File: config.mk
export PLATFORM = asap7
export DESIGN_NAME = gf_pow_engine
export DESIGN_NICKNAME = d
export VERILOG_FILES = /design/src/rtl/gf_pkg.sv /design/src/rtl/gf_mul.sv /design/src/rtl/gf_pow_engine.sv
export SDC_FILE = /design/constraint.sdc
export NUM_CORES = 1
export LEC_CHECK = 0
export ABC_AREA = 1
export BUFFER_PORTS_ARGS = -buffer_cell BUFx2_ASAP7_75t_R
export CAP_MARGIN = 0
export CORE_MARGIN = 1
export CORE_UTILIZATION = 30
export CORNER = BC
export CTS_CLUSTER_DIAMETER = 40
export CTS_CLUSTER_SIZE = 40
export DETAILED_ROUTE_END_ITERATION = 6
export MAX_ROUTING_LAYER = M5
export PLACE_DENSITY_LB_ADDON = 0.1
export SLEW_MARGIN = 20
export SYNTH_ARGS = -nofsm -noshare
export SYNTH_HDL_FRONTEND = slang
export SYNTH_SLANG_ARGS = --single-unit
File: constraint.sdc
# times in ps, capacitances in fF
create_clock -name clk -period 880 [get_ports clk]
set_input_delay 44 -clock clk [delete_from_list [all_inputs] [get_ports clk]]
set_output_delay 44 -clock clk [all_outputs]
set_load 1 [all_outputs]
File: src/rtl/gf_pkg.sv
// Shared types, default field moduli and the polynomial reduction helper
// used by the GF(2^N) power-map engine.
package gf_pkg;

  typedef enum logic [1:0] {
    IDLE = 2'd0,
    RUN  = 2'd1,
    DONE = 2'd2
  } gf_state_t;

  localparam int MAX_N = 16;

  localparam logic [4:0] POLY_N4 = 5'b10011;       // x^4+x+1
  localparam logic [6:0] POLY_N6 = 7'b1000011;     // x^6+x+1
  localparam logic [8:0] POLY_N8 = 9'b100011011;   // x^8+x^4+x^3+x+1

  // Reduces a (2n-1)-bit carry-less product modulo poly; bits above 2n-2 are ignored.
  function automatic logic [MAX_N-1:0] gf_reduce(
    input logic [2*MAX_N-2:0] prod,
    input logic [MAX_N:0]     poly,
    input int                 n
  );
    logic [2*MAX_N-2:0] r;
    logic [2*MAX_N-2:0] p;
    r = prod;
    p = {{(MAX_N-2){1'b0}}, poly};
    for (int i = 2*MAX_N-2; i >= 0; i--) begin
      if ((i >= n) && (i <= 2*n-2) && r[i]) begin
        r = r ^ (p << (i - n));
      end else begin
        r = r;
      end
    end
    return r[MAX_N-1:0];
  endfunction

endpackage

File: src/rtl/gf_mul.sv
// Combinational GF(2^N) multiplier: carry-less product followed by
// reduction modulo POLY. Output is always a fully reduced N-bit value.
module gf_mul
  import gf_pkg::*;
#(
  parameter int         N    = 6,
  parameter logic [N:0] POLY = 7'b1000011
) (
  input  logic [N-1:0] a,
  input  logic [N-1:0] b,
  output logic [N-1:0] y
);

  localparam logic [MAX_N:0] POLY_EXT = 17'(POLY);

  logic [2*MAX_N-2:0] prod_s;
  logic [MAX_N-1:0]   red_s;

  // Carry-less (XOR-accumulate) partial products.
  always_comb begin
    prod_s = {(2*MAX_N-1){1'b0}};
    for (int i = 0; i < N; i++) begin
      if (b[i]) begin
        prod_s = prod_s ^ ({{(2*MAX_N-1-N){1'b0}}, a} << i);
      end else begin
        prod_s = prod_s;
      end
    end
  end

  assign red_s = gf_reduce(prod_s, POLY_EXT, N);
  assign y     = N'(red_s);

endmodule

File: src/rtl/gf_pow_engine.sv
// Multi-cycle y = x^E engine over GF(2^N): left-to-right square-and-multiply,
// one exponent bit per cycle, LANES elements sharing one exponent and FSM.
module gf_pow_engine
  import gf_pkg::*;
#(
  parameter int         N     = 6,
  parameter logic [N:0] POLY  = 7'b1000011,
  parameter int         LANES = 1
) (
  input  logic               clk,
  input  logic               rst_n,
  input  logic               in_valid,
  output logic               in_ready,
  input  logic [LANES*N-1:0] in_x,
  input  logic [N-1:0]       in_exp,
  output logic               out_valid,
  input  logic               out_ready,
  output logic [LANES*N-1:0] out_y,
  output logic               busy
);

  localparam int             CW      = (N > 1) ? $clog2(N) : 1;
  localparam logic [CW-1:0]  CNT_TOP = CW'(N-1);
  localparam logic [N-1:0]   ONE     = {{(N-1){1'b0}}, 1'b1};

  gf_state_t            state_r, state_s;
  logic                 load_s, step_s;
  logic [CW-1:0]        cnt_r;
  logic [N-1:0]         exp_r;
  logic [LANES*N-1:0]   x_r, acc_r, acc_next_s, out_y_r;
  logic                 out_valid_r;
  logic                 exp_bit_s;

  assign exp_bit_s = exp_r[cnt_r];

  // Per-lane datapath: square the accumulator, then multiply by x or by 1.
  for (genvar k = 0; k < LANES; k++) begin : g_lane
    logic [N-1:0] sq_s;
    logic [N-1:0] factor_s;
    logic [N-1:0] nxt_s;

    assign factor_s = exp_bit_s ? x_r[k*N +: N] : ONE;

    gf_mul #(.N(N), .POLY(POLY)) u_sq (
      .a (acc_r[k*N +: N]),
      .b (acc_r[k*N +: N]),
      .y (sq_s)
    );

    gf_mul #(.N(N), .POLY(POLY)) u_mul (
      .a (sq_s),
      .b (factor_s),
      .y (nxt_s)
    );

    assign acc_next_s[k*N +: N] = nxt_s;
  end

  // Next-state and control decode for the shared controller.
  always_comb begin
    state_s = state_r;
    load_s  = 1'b0;
    step_s  = 1'b0;
    case (state_r)
      IDLE: begin
        if (in_valid) begin
          state_s = RUN;
          load_s  = 1'b1;
        end else begin
          state_s = IDLE;
        end
      end
      RUN: begin
        step_s = 1'b1;
        if (cnt_r == {CW{1'b0}}) begin
          state_s = DONE;
        end else begin
          state_s = RUN;
        end
      end
      DONE: begin
        if (out_ready) begin
          state_s = IDLE;
        end else begin
          state_s = DONE;
        end
      end
      default: begin
        state_s = IDLE;
      end
    endcase
  end

  // State register; out_valid is the registered image of "next state is DONE".
  always_ff @(posedge clk or negedge rst_n) begin
    if (!rst_n) begin
      state_r     <= IDLE;
      out_valid_r <= 1'b0;
    end else begin
      state_r     <= state_s;
      out_valid_r <= (state_s == DONE);
    end
  end

  // Operand capture, exponent walk and result register.
  always_ff @(posedge clk or negedge rst_n) begin
    if (!rst_n) begin
      x_r     <= {(LANES*N){1'b0}};
      exp_r   <= {N{1'b0}};
      acc_r   <= {(LANES*N){1'b0}};
      cnt_r   <= {CW{1'b0}};
      out_y_r <= {(LANES*N){1'b0}};
    end else if (load_s) begin
      x_r   <= in_x;
      exp_r <= in_exp;
      acc_r <= {LANES{ONE}};
      cnt_r <= CNT_TOP;
    end else if (step_s) begin
      acc_r <= acc_next_s;
      if (cnt_r == {CW{1'b0}}) begin
        out_y_r <= acc_next_s;
      end else begin
        cnt_r <= cnt_r - {{(CW-1){1'b0}}, 1'b1};
      end
    end else begin
      acc_r <= acc_r;
    end
  end

  assign in_ready  = (state_r == IDLE);
  assign busy      = (state_r != IDLE);
  assign out_valid = out_valid_r;
  assign out_y     = out_y_r;

endmodule
Yosys cells after proc, flatten, opt, wreduce, memory -nomap -nowiden
Cells that the tools add are included.
{ "op_classes": {"add_sub_neg": 1, "order_cmp": 1, "eq_ne": 4, "muxes": 37, "bitwise_logic": 21, "reduce_logical": 6} }
{ "op_table": {"columns": ["op", "count"], "rows": [
  ["$mux 11", 9],
  ["$mux 6", 7],
  ["$xor 11x10->11", 2],
  ["$xor 11x11->11", 2],
  ["$xor 11x8->11", 2],
  ["$xor 11x9->11", 2],
  ["$not 2->2", 10],
  ["$mux 3", 5],
  ["$xor 6x7->7", 2],
  ["$mux 5", 2],
  ["$mux 2", 4],
  ["$mux 4", 2],
  ["$mux 7", 1],
  ["$pmux 2 s3", 1],
  ["$mux 1", 5],
  ["$eq 2x2->1 const B", 2],
  ["$lt 3x4->1 const B", 1],
  ["$reduce_bool 2->1", 2],
  ["$bmux 1 s3", 1],
  ["$logic_not 3->1", 1],
  ["$reduce_and 3->1", 1],
  ["$sub 3x1->3 const B", 1],
  ["$eq 2x1->1 const B", 1],
  ["$logic_not 2->1", 1],
  ["3 further kinds", 3]
]} }
{ "totals": {"regBits": 30, "input_bits": 16, "out_inout_bits": 9, "wordCells": 77} }

Depth between registers and ports, before layout
Gate-level depths: netlist of run 1.
{ "logic_depth": {"ltp_word": 44, "depth_mapped": 14, "ltp_nobuf": 13} }

Modules after synthesis
From an unflattened synthesis of run 1, not the netlist that was laid out.
{ "hier_totals": {"hier_cells": 329, "area_unflattened_um2": 45.446} }
{ "modules_own_cells": {"columns": ["module", "instances", "cells_per_inst", "area_per_inst_um2", "seq_area_each_um2"], "rows": [
  ["gf_mul", 2, 92, 11.781, 0.000],
  ["gf_pow_engine", 1, 145, 21.885, 10.993]
]} }

Worst setup path after synthesis of run 1
No wires, ideal clock.
{ "synth_timing": {"path_kind": "reg2reg", "start": "reg cnt_r[0]", "end": "reg acc_r[1]", "setup_ps": 15.6, "arrival_time_ps": 271.9, "required_time_ps": 864.4, "slack_ps": 592.5, "stages_incl_launch_ff": 12, "path_buffers": 1, "synth_period_minus_slack_ps": 287.5, "path_cell_list": "DFFASRHQNx1 -> BUFx12f -> INVx5 -> AOI211x1 -> OAI21x1 -> NOR2x2 -> XOR2x2 -> NOR2x1 -> OAI21x1 -> NAND2x2 -> XOR2x1 -> OAI21x1"} }
{ "synth_via": {"elab_chain_len": 23} }
{ "synth_lines": {"columns": ["item", "line_no", "rtl"], "rows": [
  ["start, declared", "gf_pow_engine.sv:28", "logic [CW-1:0] cnt_r;"],
  ["start signal, assigned", "gf_pow_engine.sv:111", "cnt_r <= {CW{1'b0}};"],
  ["start signal, assigned", "gf_pow_engine.sv:123", "cnt_r <= cnt_r - {{(CW-1){1'b0}}, 1'b1};"],
  ["$bmux 1 s3 *", "gf_pow_engine.sv:34", "assign exp_bit_s = exp_r[cnt_r];"],
  ["$mux 1 (not written as such) *", "gf_pow_engine.sv:34", null],
  ["$mux 6 *", "gf_pow_engine.sv:42", "assign factor_s = exp_bit_s ? x_r[k*N +: N] : ONE;"],
  ["$mux 6", "gf_mul.sv:23", "if (b[i]) begin"],
  ["$xor 6x7->7", "gf_mul.sv:24", "prod_s = prod_s ^ ({{(2*MAX_N-1-N){1'b0}}, a} << i);"],
  ["$mux 7", "gf_mul.sv:23", null],
  ["$xor 11x8->11", "gf_mul.sv:24", null],
  ["$mux 11", "gf_mul.sv:23", null],
  ["[7 not listed]", null, null],
  ["$mux 5", "gf_pkg.sv:28", "if ((i >= n) && (i <= 2*n-2) && r[i]) begin"],
  ["$mux 4", "gf_pkg.sv:28", null],
  ["$not 2->2 (no source line)", null, null],
  ["$mux 3", "gf_pkg.sv:28", null],
  ["$not 2->2 (no source line)", null, null],
  ["$mux 2 *", "gf_pkg.sv:28", null],
  ["$mux 6 *", "gf_pow_engine.sv:118", "end else if (step_s) begin"],
  ["$mux 6 *", "gf_pow_engine.sv:113", "end else if (load_s) begin"],
  ["end signal, assigned", "gf_pow_engine.sv:116", "acc_r <= {LANES{ONE}};"],
  ["end signal, assigned", "gf_pow_engine.sv:119", "acc_r <= acc_next_s;"],
  ["end signal, assigned", "gf_pow_engine.sv:126", "acc_r <= acc_r;"],
  ["end, declared", "gf_pow_engine.sv:30", "logic [LANES*N-1:0] x_r, acc_r, acc_next_s, out_y_r;"]
]} }
Every way passes the cells marked *; elsewhere a longest branch is shown, timed or not. The select of a mux whose other input is x is not followed.
A chain may end at the register's enable or synchronous reset.

Worst setup path after layout of run 1
{ "layout_timing": {"start": "reg cnt_r[0]", "end": "reg out_y_r[1] (netlist: out_y[1])"} }
{ "layout_via": {"elab_chain_len": 21, "elab_cells_between_ends": 23, "cone_classes": "14 x mux; 7 x bitwise; 2 x reduce/logical"} }
{ "layout_lines": {"columns": ["item", "line_no", "rtl"], "rows": [
  ["$bmux 1 s3", "gf_pow_engine.sv:34", null],
  ["$mux 1 (not written as such)", "gf_pow_engine.sv:34", null],
  ["$mux 6", "gf_pow_engine.sv:42", null],
  ["$mux 6", "gf_mul.sv:23", null],
  ["$xor 6x7->7", "gf_mul.sv:24", null],
  ["$mux 7", "gf_mul.sv:23", null],
  ["$xor 11x8->11", "gf_mul.sv:24", null],
  ["$mux 11", "gf_mul.sv:23", null],
  ["[5 not listed]", null, null],
  ["$mux 11", "gf_mul.sv:23", null],
  ["$mux 6", "gf_pkg.sv:28", null],
  ["$mux 5", "gf_pkg.sv:28", null],
  ["$mux 4", "gf_pkg.sv:28", null],
  ["$not 2->2 (no source line)", null, null],
  ["$mux 3", "gf_pkg.sv:28", null],
  ["$not 2->2 (no source line)", null, null],
  ["$mux 2", "gf_pkg.sv:28", null],
  ["end signal, assigned", "gf_pow_engine.sv:112", "out_y_r <= {(LANES*N){1'b0}};"],
  ["end signal, assigned", "gf_pow_engine.sv:121", "out_y_r <= acc_next_s;"],
  ["end, declared", "gf_pow_engine.sv:30", null]
]} }
Several ways; a longest one is shown, not always the timed one. The select of a mux whose other input is x is not followed.

==> impl_metrics.json, run 1 <==
{
  "outcome": "complete, no violations",
  "cts.sinks": 29,
  "cts.clk_slew.worst_paths_ps": 16,
  "hold_buffers": 0,
  "layout_min_cycle_time_ps": 335,
  "track_usage_pct": 6.66,
  "ys_ff_latch": 29,
  "ctsResizeCount": 0,
  "criticalPathCategory": "flip-flop to flip-flop",
  "crit_path_max_fanout": 10,
  "critPathRequiredTime_ps": 906,
  "synth_cells": 270,
  "synth_top_cell_area_share_pct": 31.4,
  "crit_start": "cnt_r[0]",
  "cts_setup_buffers": 0,
  "start_kind": "flip-flop",
  "r2r-start": "cnt_r[0]",
  "yosys.area.top_type": "DFFASRHQNx1",
  "die_w_um": 12.8,
  "syn_avg_cell_area_sq_um": 0.129,
  "route.m4.wl_um": 26,
  "finalSetupTns_ps": 0,
  "grt_pass1_vias": 2283,
  "worst_path_dominant_cell_family": "compound AO/OA/AOI/OAI gates",
  "worstRegToRegCells": 10,
  "cts_tree": "done",
  "vias": 2139,
  "dp_worst_setup_slack_ps": 548,
  "ys_warn_count": 1,
  "critPathBufInv": 1,
  "routed_wl_um": 617,
  "htree_levels": 2,
  "setup_viol": 0,
  "wl_m3_um": 295,
  "layout-drive-gt1-share_pct": 23.5,
  "dieArea_sq_um": 164,
  "fmax_mhz": 2990,
  "finalCritPeriodShare_pct": 38.0,
  "finClkSkew_ps": 2.54,
  "drtAntennaViolNets": 0,
  "root_buffer": "BUFx4",
  "rsz0062_at_grt": "no",
  "cp_cell_sequence": "INVx5, AOI211x1, OAI21x1, NOR2x1, XOR2x2, NAND2x2, AOI21x1, NOR2x1, XOR2x1, OAI21x1",
  "wl_m2_um": 285,
  "wl_per_cell_um": 1.54,
  "synthTopCellsByArea": "DFFASRHQNx1 (31%), NOR2x1 (13%), XOR2x2 (12%), NAND2x1 (7.5%), OAI21x1 (7.3%)",
  "timing.rr.end": "out_y[1]",
  "worstHoldStart": "in_exp[5]",
  "initial_core_util_pct": 30.9,
  "arrival_ps": 361,
  "min_path_cells": 2,
  "setup.reg_to_reg.worst_slack_ps": 545,
  "cap_violations": 0,
  "drt_iter0_drc": 25,
  "final_nets": 338,
  "core_area_sq_um": 113,
  "yosysMostFrequentCell": "NOR2x1",
  "fillCellCount": 597,
  "grt_pass1_wl_um": 1080,
  "diodes": 0,
  "endpoint_kind": "flip-flop",
  "drtPass1Iterations": 3,
  "netlist-cell-type-count": 28,
  "syn_to_final_growth_pct": 16.0,
  "synth-async-reset-ratio_pct": 100,
  "slowest_delay_ps": 79,
  "hold_violations": 0,
  "fp.dieH_um": 12.8,
  "fin_ws_ps": 545,
  "cts_buffer_depth": 2,
  "post_drt_via_cell_ratio": 5.33,
  "hold_end": "exp_r[5]",
  "io_pins": 25,
  "globalplace.congestion": 0.557,
  "min_path_type": "input pin to flip-flop",
  "cts_buffers": 5,
  "yosys-top-cells-count": "NOR2x1 (51), INVx1 (37), NAND2x1 (30)",
  "grt_max_degree": 30,
  "gr-total-overflow": 0,
  "synth-main-ff-cell": "DFFASRHQNx1",
  "detail_route.drc_violations": 0,
  "ys_seq_area_share_pct": 31.4,
  "cp_slowest_cell": "DFFASRHQNx1",
  "rows": 39,
  "cp.depth": 10,
  "portBuffers": 24,
  "tightest_slew_ps": 177,
  "max_slew_margin_pct": 44.8,
  "synth_area_sq_um": 35.0,
  "dp_hpwl_um": 499,
  "worstSkewPairLatency_ps": 41,
  "final-max-slew-violation-count": 0
}
## state kept, by name, summed over array words and instances (netlist names)
name,cells
exp_r,6
x_r,6
cnt_r,3
out_y,6
out_valid,1
state_r,1
acc_r,6
## cell type report
class	count	area (sq um)	area share [%]
Clock buffer	8	1.09	2.70
Inverter	39	1.78	4.39
Multi-Input combinational cell	194	21.4	52.8
Sequential cell	29	11.0	27.1
Tap cell	78	2.27	5.61
Tie cell	29	1.27	3.13
Timing Repair Buffer	24	1.75	4.31
## cell families after synthesis
family / Yosys count / share of synthesized area (%)
AOI/OAI and AO/OA: 61 / 19.0
xor gates and xnor gates: 35 / 16.3
buffers and inverters: 46 / 7.21
DFF: 29 / 31.4
other: 1 / 0.125
and+or+nand+nor: 98 / 25.9
## cells in the final DEF, fill, tap and decap left out, drive strengths merged
cell type  synthesis  layout
OAI22              2       2
XNOR2              5       5
AOI21             13      13
AND3               3       3
INV               39      39
NAND3              2       2
TIEHI              1      29
AO21              20      20
OA21               1       1
XOR2              30      30
DFFASRHQN         29      29
NOR2              53      53
OR2                2       2
AO32               2       2
OAI21             22      22
AND2               5       5
NAND2             33      33
AOI211             1       1
BUF                7      32
## through the flow
stage                     utilization (%)  area [sq um]  instances  hold WS, ps
after floorplan                         -          36.2        298         27.1
after global placement               34.9          39.5        393         47.1
after detailed placement             34.9          39.5        393         47.7
after CTS                            35.8          40.6        401         14.0
after global routing                 35.8          40.6        401         13.2
final                                35.8          40.6        401         14.4
## worst max path at each step
stage,to
2_1_floorplan,acc_r[1]
3_3_place_gp,acc_r[0]
3_5_place_dp,acc_r[1]
4_1_cts,acc_r[1]
5_1_grt,acc_r[1]
6_report,out_y[1]
## layer usage
layer / up-vias / GRT usage (%) / part of all wire [%]
M7: - / - / 0
M3: 52 / 9.83 / 48
M2: 1170 / 12.6 / 46
M6: 0 / - / 0
M1: 902 / - / -
M5: 0 / 0.953 / 1.5
M4: 15 / 1.58 / 4.2
Power of run 1 is not shown: default switching activity piles up to over one toggle a cycle in this logic, so the estimate is an artifact.
==> inputs of run 2 (changes only) <==
==> constraint.sdc (replaced) <==
# times in ps, capacitances in fF
create_clock -name clk -period 340 [get_ports clk]
set_input_delay 17 -clock clk [delete_from_list [all_inputs] [get_ports clk]]
set_output_delay 17 -clock clk [all_outputs]
set_load 1 [all_outputs]
==> impl_metrics.json, run 2 (same netlist as run 1, synthesis figures left out) <==
{
  "r2r-start": "cnt_r[0]",
  "wl_per_cell_um": 1.54,
  "hold_buffers": 14,
  "gr-total-overflow": 0,
  "initial_core_util_pct": 30.9,
  "routed_wl_um": 650,
  "arrival_ps": 341,
  "globalplace.congestion": 0.565,
  "cpMostUsedCell": "OAI21x1",
  "criticalPathCategory": "flip-flop to flip-flop",
  "crit_start": "cnt_r[0]",
  "outcome": "complete, no violations",
  "drt_iter0_drc": 38,
  "start_kind": "flip-flop",
  "vias": 2221,
  "critPathRequiredTime_ps": 365,
  "cts.clk_slew.worst_paths_ps": 14,
  "max_slew_margin_pct": 69.0,
  "track_usage_pct": 6.76,
  "diodes": 0,
  "portBuffers": 24,
  "layout_min_cycle_time_ps": 316,
  "finClkSkew_ps": 2.17,
  "dieArea_sq_um": 164,
  "ctsResizeCount": 0,
  "worstHoldStart": "in_exp[5]",
  "final_nets": 359,
  "critPathBufInv": 1,
  "cts_buffer_depth": 2,
  "cap_violations": 0,
  "endpoint_kind": "flip-flop",
  "io_pins": 25,
  "worstSkewPairLatency_ps": 40,
  "post-route-cell-area_sq_um": 41.8,
  "rsz0062_at_grt": "no",
  "rows": 39,
  "drtPass1Iterations": 3,
  "finalSetupTns_ps": 0,
  "cts_buffers": 5,
  "core_area_sq_um": 113,
  "cts.sinks": 29,
  "grt_max_degree": 30,
  "cts_setup_buffers": 0,
  "grt_pass1_wl_um": 1090,
  "cts_tree": "done",
  "final_util_pct": 37.0,
  "holdWs_ps": 0.673,
  "die_w_um": 12.8,
  "slowest_delay_ps": 67,
  "min_path_type": "input pin to flip-flop",
  "fmax_mhz": 3160,
  "post_drt_via_cell_ratio": 5.28,
  "wl_m3_um": 317,
  "drtAntennaViolNets": 0,
  "detail_route.drc_violations": 0,
  "route.m4.wl_um": 24,
  "cp_slowest_cell": "DFFASRHQNx1",
  "fp.dieH_um": 12.8,
  "tightest_slew_ps": 99.2,
  "root_buffer": "BUFx4",
  "cp_cell_sequence": "INVx5, AOI211x1, OAI21x1, NOR2x2, XOR2x2, NOR2x1, OAI21x1, NAND2x2, XOR2x1, OAI21x1",
  "crit_path_max_fanout": 6,
  "setup_viol": 0,
  "hold_violations": 0,
  "finalCritPeriodShare_pct": 93.0,
  "final-max-slew-violation-count": 0,
  "layout-drive-gt1-share_pct": 28.0,
  "mostFrequentLayoutCell": "NOR2x1",
  "dp_hpwl_um": 536,
  "wl_m2_um": 300,
  "htree_levels": 2,
  "mostFrequentLayoutCells": "NOR2x1 (51), BUFx2 (41), INVx1 (37)",
  "syn_to_final_growth_pct": 19.6,
  "grt_pass1_vias": 2240,
  "worst_path_dominant_cell_family": "compound AO/OA/AOI/OAI gates",
  "placed_area_sq_um": 39.9
}
[run 2: area by class of cell]
type                            count  area [sq um]
Tap cell                           78          2.27
Multi-Input combinational cell    194          21.4
Timing Repair Buffer               45          3.35
Inverter                           39          1.78
Tie cell                           29          1.27
Fill cell                         593          71.3
Clock buffer                        7         0.758
Sequential cell                    29          11.0
[run 2: path summary, 6_finish.rpt]
| check | end | slack, ps | depth (start not counted) |
|---|---|---|---|
| setup / recovery | acc_r[0] | 24 | 10 |
| hold / removal | exp_r[5] | 0.7 | 3 |
| setup reg to reg | acc_r[0] | 24 | 10 |
| hold reg to reg | out_y[0] | 47 | 2 |
| max in group asynchronous | acc_r[2] | 315 | 2 |
| min in group asynchronous | exp_r[0] | 1 | 2 |
[run 2: metal layers]
metal  track usage [%]  share of wire, %
M2                12.9                46
M3                10.2                49
M4                1.43               3.7
M5               0.828               1.4
M6                   -                 0
M7                   -                 0
[run 2: stage by stage]
stage	worst slack, ps	std cells
6_report	23.8	421
5_1_grt	11.2	421
4_1_cts	22.7	419
3_5_place_dp	25.3	398
3_3_place_gp	28.2	398
2_1_floorplan	52.5	298
[run 2: worst min-delay path, cell delays in order]
cell	delay, ps
BUFx2	10
BUFx2	12
AO21x1	14
Power of run 2 is left out for the same reason.
==> inputs of run 3 (changes only) <==
--- a/config.mk
+++ b/config.mk
@@ -15,7 +15,7 @@
 export CTS_CLUSTER_SIZE = 40
 export DETAILED_ROUTE_END_ITERATION = 6
 export MAX_ROUTING_LAYER = M5
-export PLACE_DENSITY_LB_ADDON = 0.1
+export PLACE_DENSITY = 0.46
 export SLEW_MARGIN = 20
 export SYNTH_ARGS = -nofsm -noshare
 export SYNTH_HDL_FRONTEND = slang
==> impl_metrics.json, run 3 (same netlist as run 1, synthesis figures left out) <==
{
  "track_usage_pct": 6.47,
  "grt_max_degree": 30,
  "final-seq-area_sq_um": 11.0,
  "globalplace.congestion": 0.572,
  "cts.clk_slew.worst_paths_ps": 14,
  "initial_core_util_pct": 30.9,
  "routed_wl_um": 621,
  "outcome": "complete, no violations",
  "worstSkewPairLatency_ps": 40,
  "drtPass1Iterations": 3,
  "htree_levels": 2,
  "final-max-slew-violation-count": 0,
  "root_buffer": "BUFx4",
  "crit_path_max_fanout": 9,
  "multi_input_area_sq_um": 21.4,
  "layout_min_cycle_time_ps": 309,
  "dp_hpwl_um": 498,
  "fillCellCount": 582,
  "syn_to_final_growth_pct": 20.9,
  "cts_buffers": 5,
  "rows": 39,
  "final_nets": 365,
  "tightest_slew_ps": 96.6,
  "gr-total-overflow": 0,
  "grt_pass1_wl_um": 1040,
  "finalSetupTns_ps": 0,
  "finClkSkew_ps": 2.36,
  "cts_buffer_depth": 2,
  "drtAntennaViolNets": 0,
  "mostFrequentLayoutCells": "NOR2x1 (51), BUFx2 (48), INVx1 (37)",
  "min_path_type": "input pin to asynchronous set/reset pin",
  "critPathRequiredTime_ps": 366,
  "start_kind": "flip-flop",
  "dieArea_sq_um": 164,
  "cts.sinks": 29,
  "core_area_sq_um": 113,
  "cap_violations": 0,
  "layout-drive-gt1-share_pct": 29.2,
  "criticalPathCategory": "flip-flop to flip-flop",
  "detail_route.drc_violations": 0,
  "instances_no_fill": 427,
  "hold_violations": 0,
  "drt_iter0_drc": 9,
  "vias": 2273,
  "setup_viol": 0,
  "post_drt_via_cell_ratio": 5.32,
  "cts_tree": "done",
  "numPlacedInstances": 397,
  "diodes": 0,
  "fp.dieH_um": 12.8,
  "rsz0062_at_grt": "no",
  "max_slew_margin_pct": 69.8,
  "grt_pass1_vias": 2213,
  "arrival_ps": 334,
  "wl_per_cell_um": 1.45,
  "mostFrequentLayoutCell": "NOR2x1",
  "endpoint_kind": "flip-flop",
  "cts_setup_buffers": 0,
  "portBuffers": 24,
  "io_pins": 25,
  "fmax_mhz": 3240,
  "finalCritPeriodShare_pct": 90.8,
  "die_w_um": 12.8,
  "final_util_pct": 37.3
}
==> run 3: stage by stage <==
step	hold slack (ps)	area [sq um]	setup WS (ps)
after CTS	0.124	42.2	28.0
after global routing	0.176	42.3	15.5
after floorplan	0.0965	36.2	52.5
after global placement	31.7	39.8	32.6
final	1.26	42.3	31.4
after detailed placement	31.8	39.8	31.0
==> run 3: path summary, 6_finish.rpt <==
path / from / endpoint / slack, ps / cells after the start
hold / removal: rst_n / exp_r[0] / 1 / 2
min in group clk: in_exp[2] / exp_r[2] / 1 / 3
setup / recovery: cnt_r[2] / acc_r[3] / 31 / 10
max in group asynchronous: rst_n / acc_r[2] / 316 / 2
hold reg to reg: out_y[0] / out_y[0] / 47 / 2
setup reg to reg: cnt_r[2] / acc_r[3] / 31 / 10
==> run 3: layout make-up <==
class	count	area share [%]
Multi-Input combinational cell	194	50.7
Sequential cell	29	26.0
Timing Repair Buffer	51	8.94
Tap cell	78	5.38
Inverter	39	4.21
Tie cell	29	3.00
Clock buffer	7	1.79
==> run 3: per-layer routing <==
metal  vias up  track usage [%]  wire, um
M4          15             1.53        25
M5           0             1.03        11
M2        1256             11.7       281
M7           -                -         0
M6           0                -         0
M3          49             9.96       303
M1         953                -         -
==> run 3: what timing repair did <==
| item | CTS | global route |
|---|---|---|
| endpoints found under the setup margin | 0 | 0 |
| gates resized for setup | 0 | 0 |
| hold endpoints to repair | 42 | 1 |
| hold buffers | 22 | 1 |
==> run 3: critical path: stages, from the launching register on <==
cell         delay (ps)
DFFASRHQNx1          69
NAND2x1              22
AOI211x1             28
OAI21x1              49
NOR2x1               21
XOR2x2               30
XOR2x2               27
NAND2x1               8
AOI21x1               9
NOR2x1               16
OAI21x1              11
Power of run 3 is left out for the same reason.
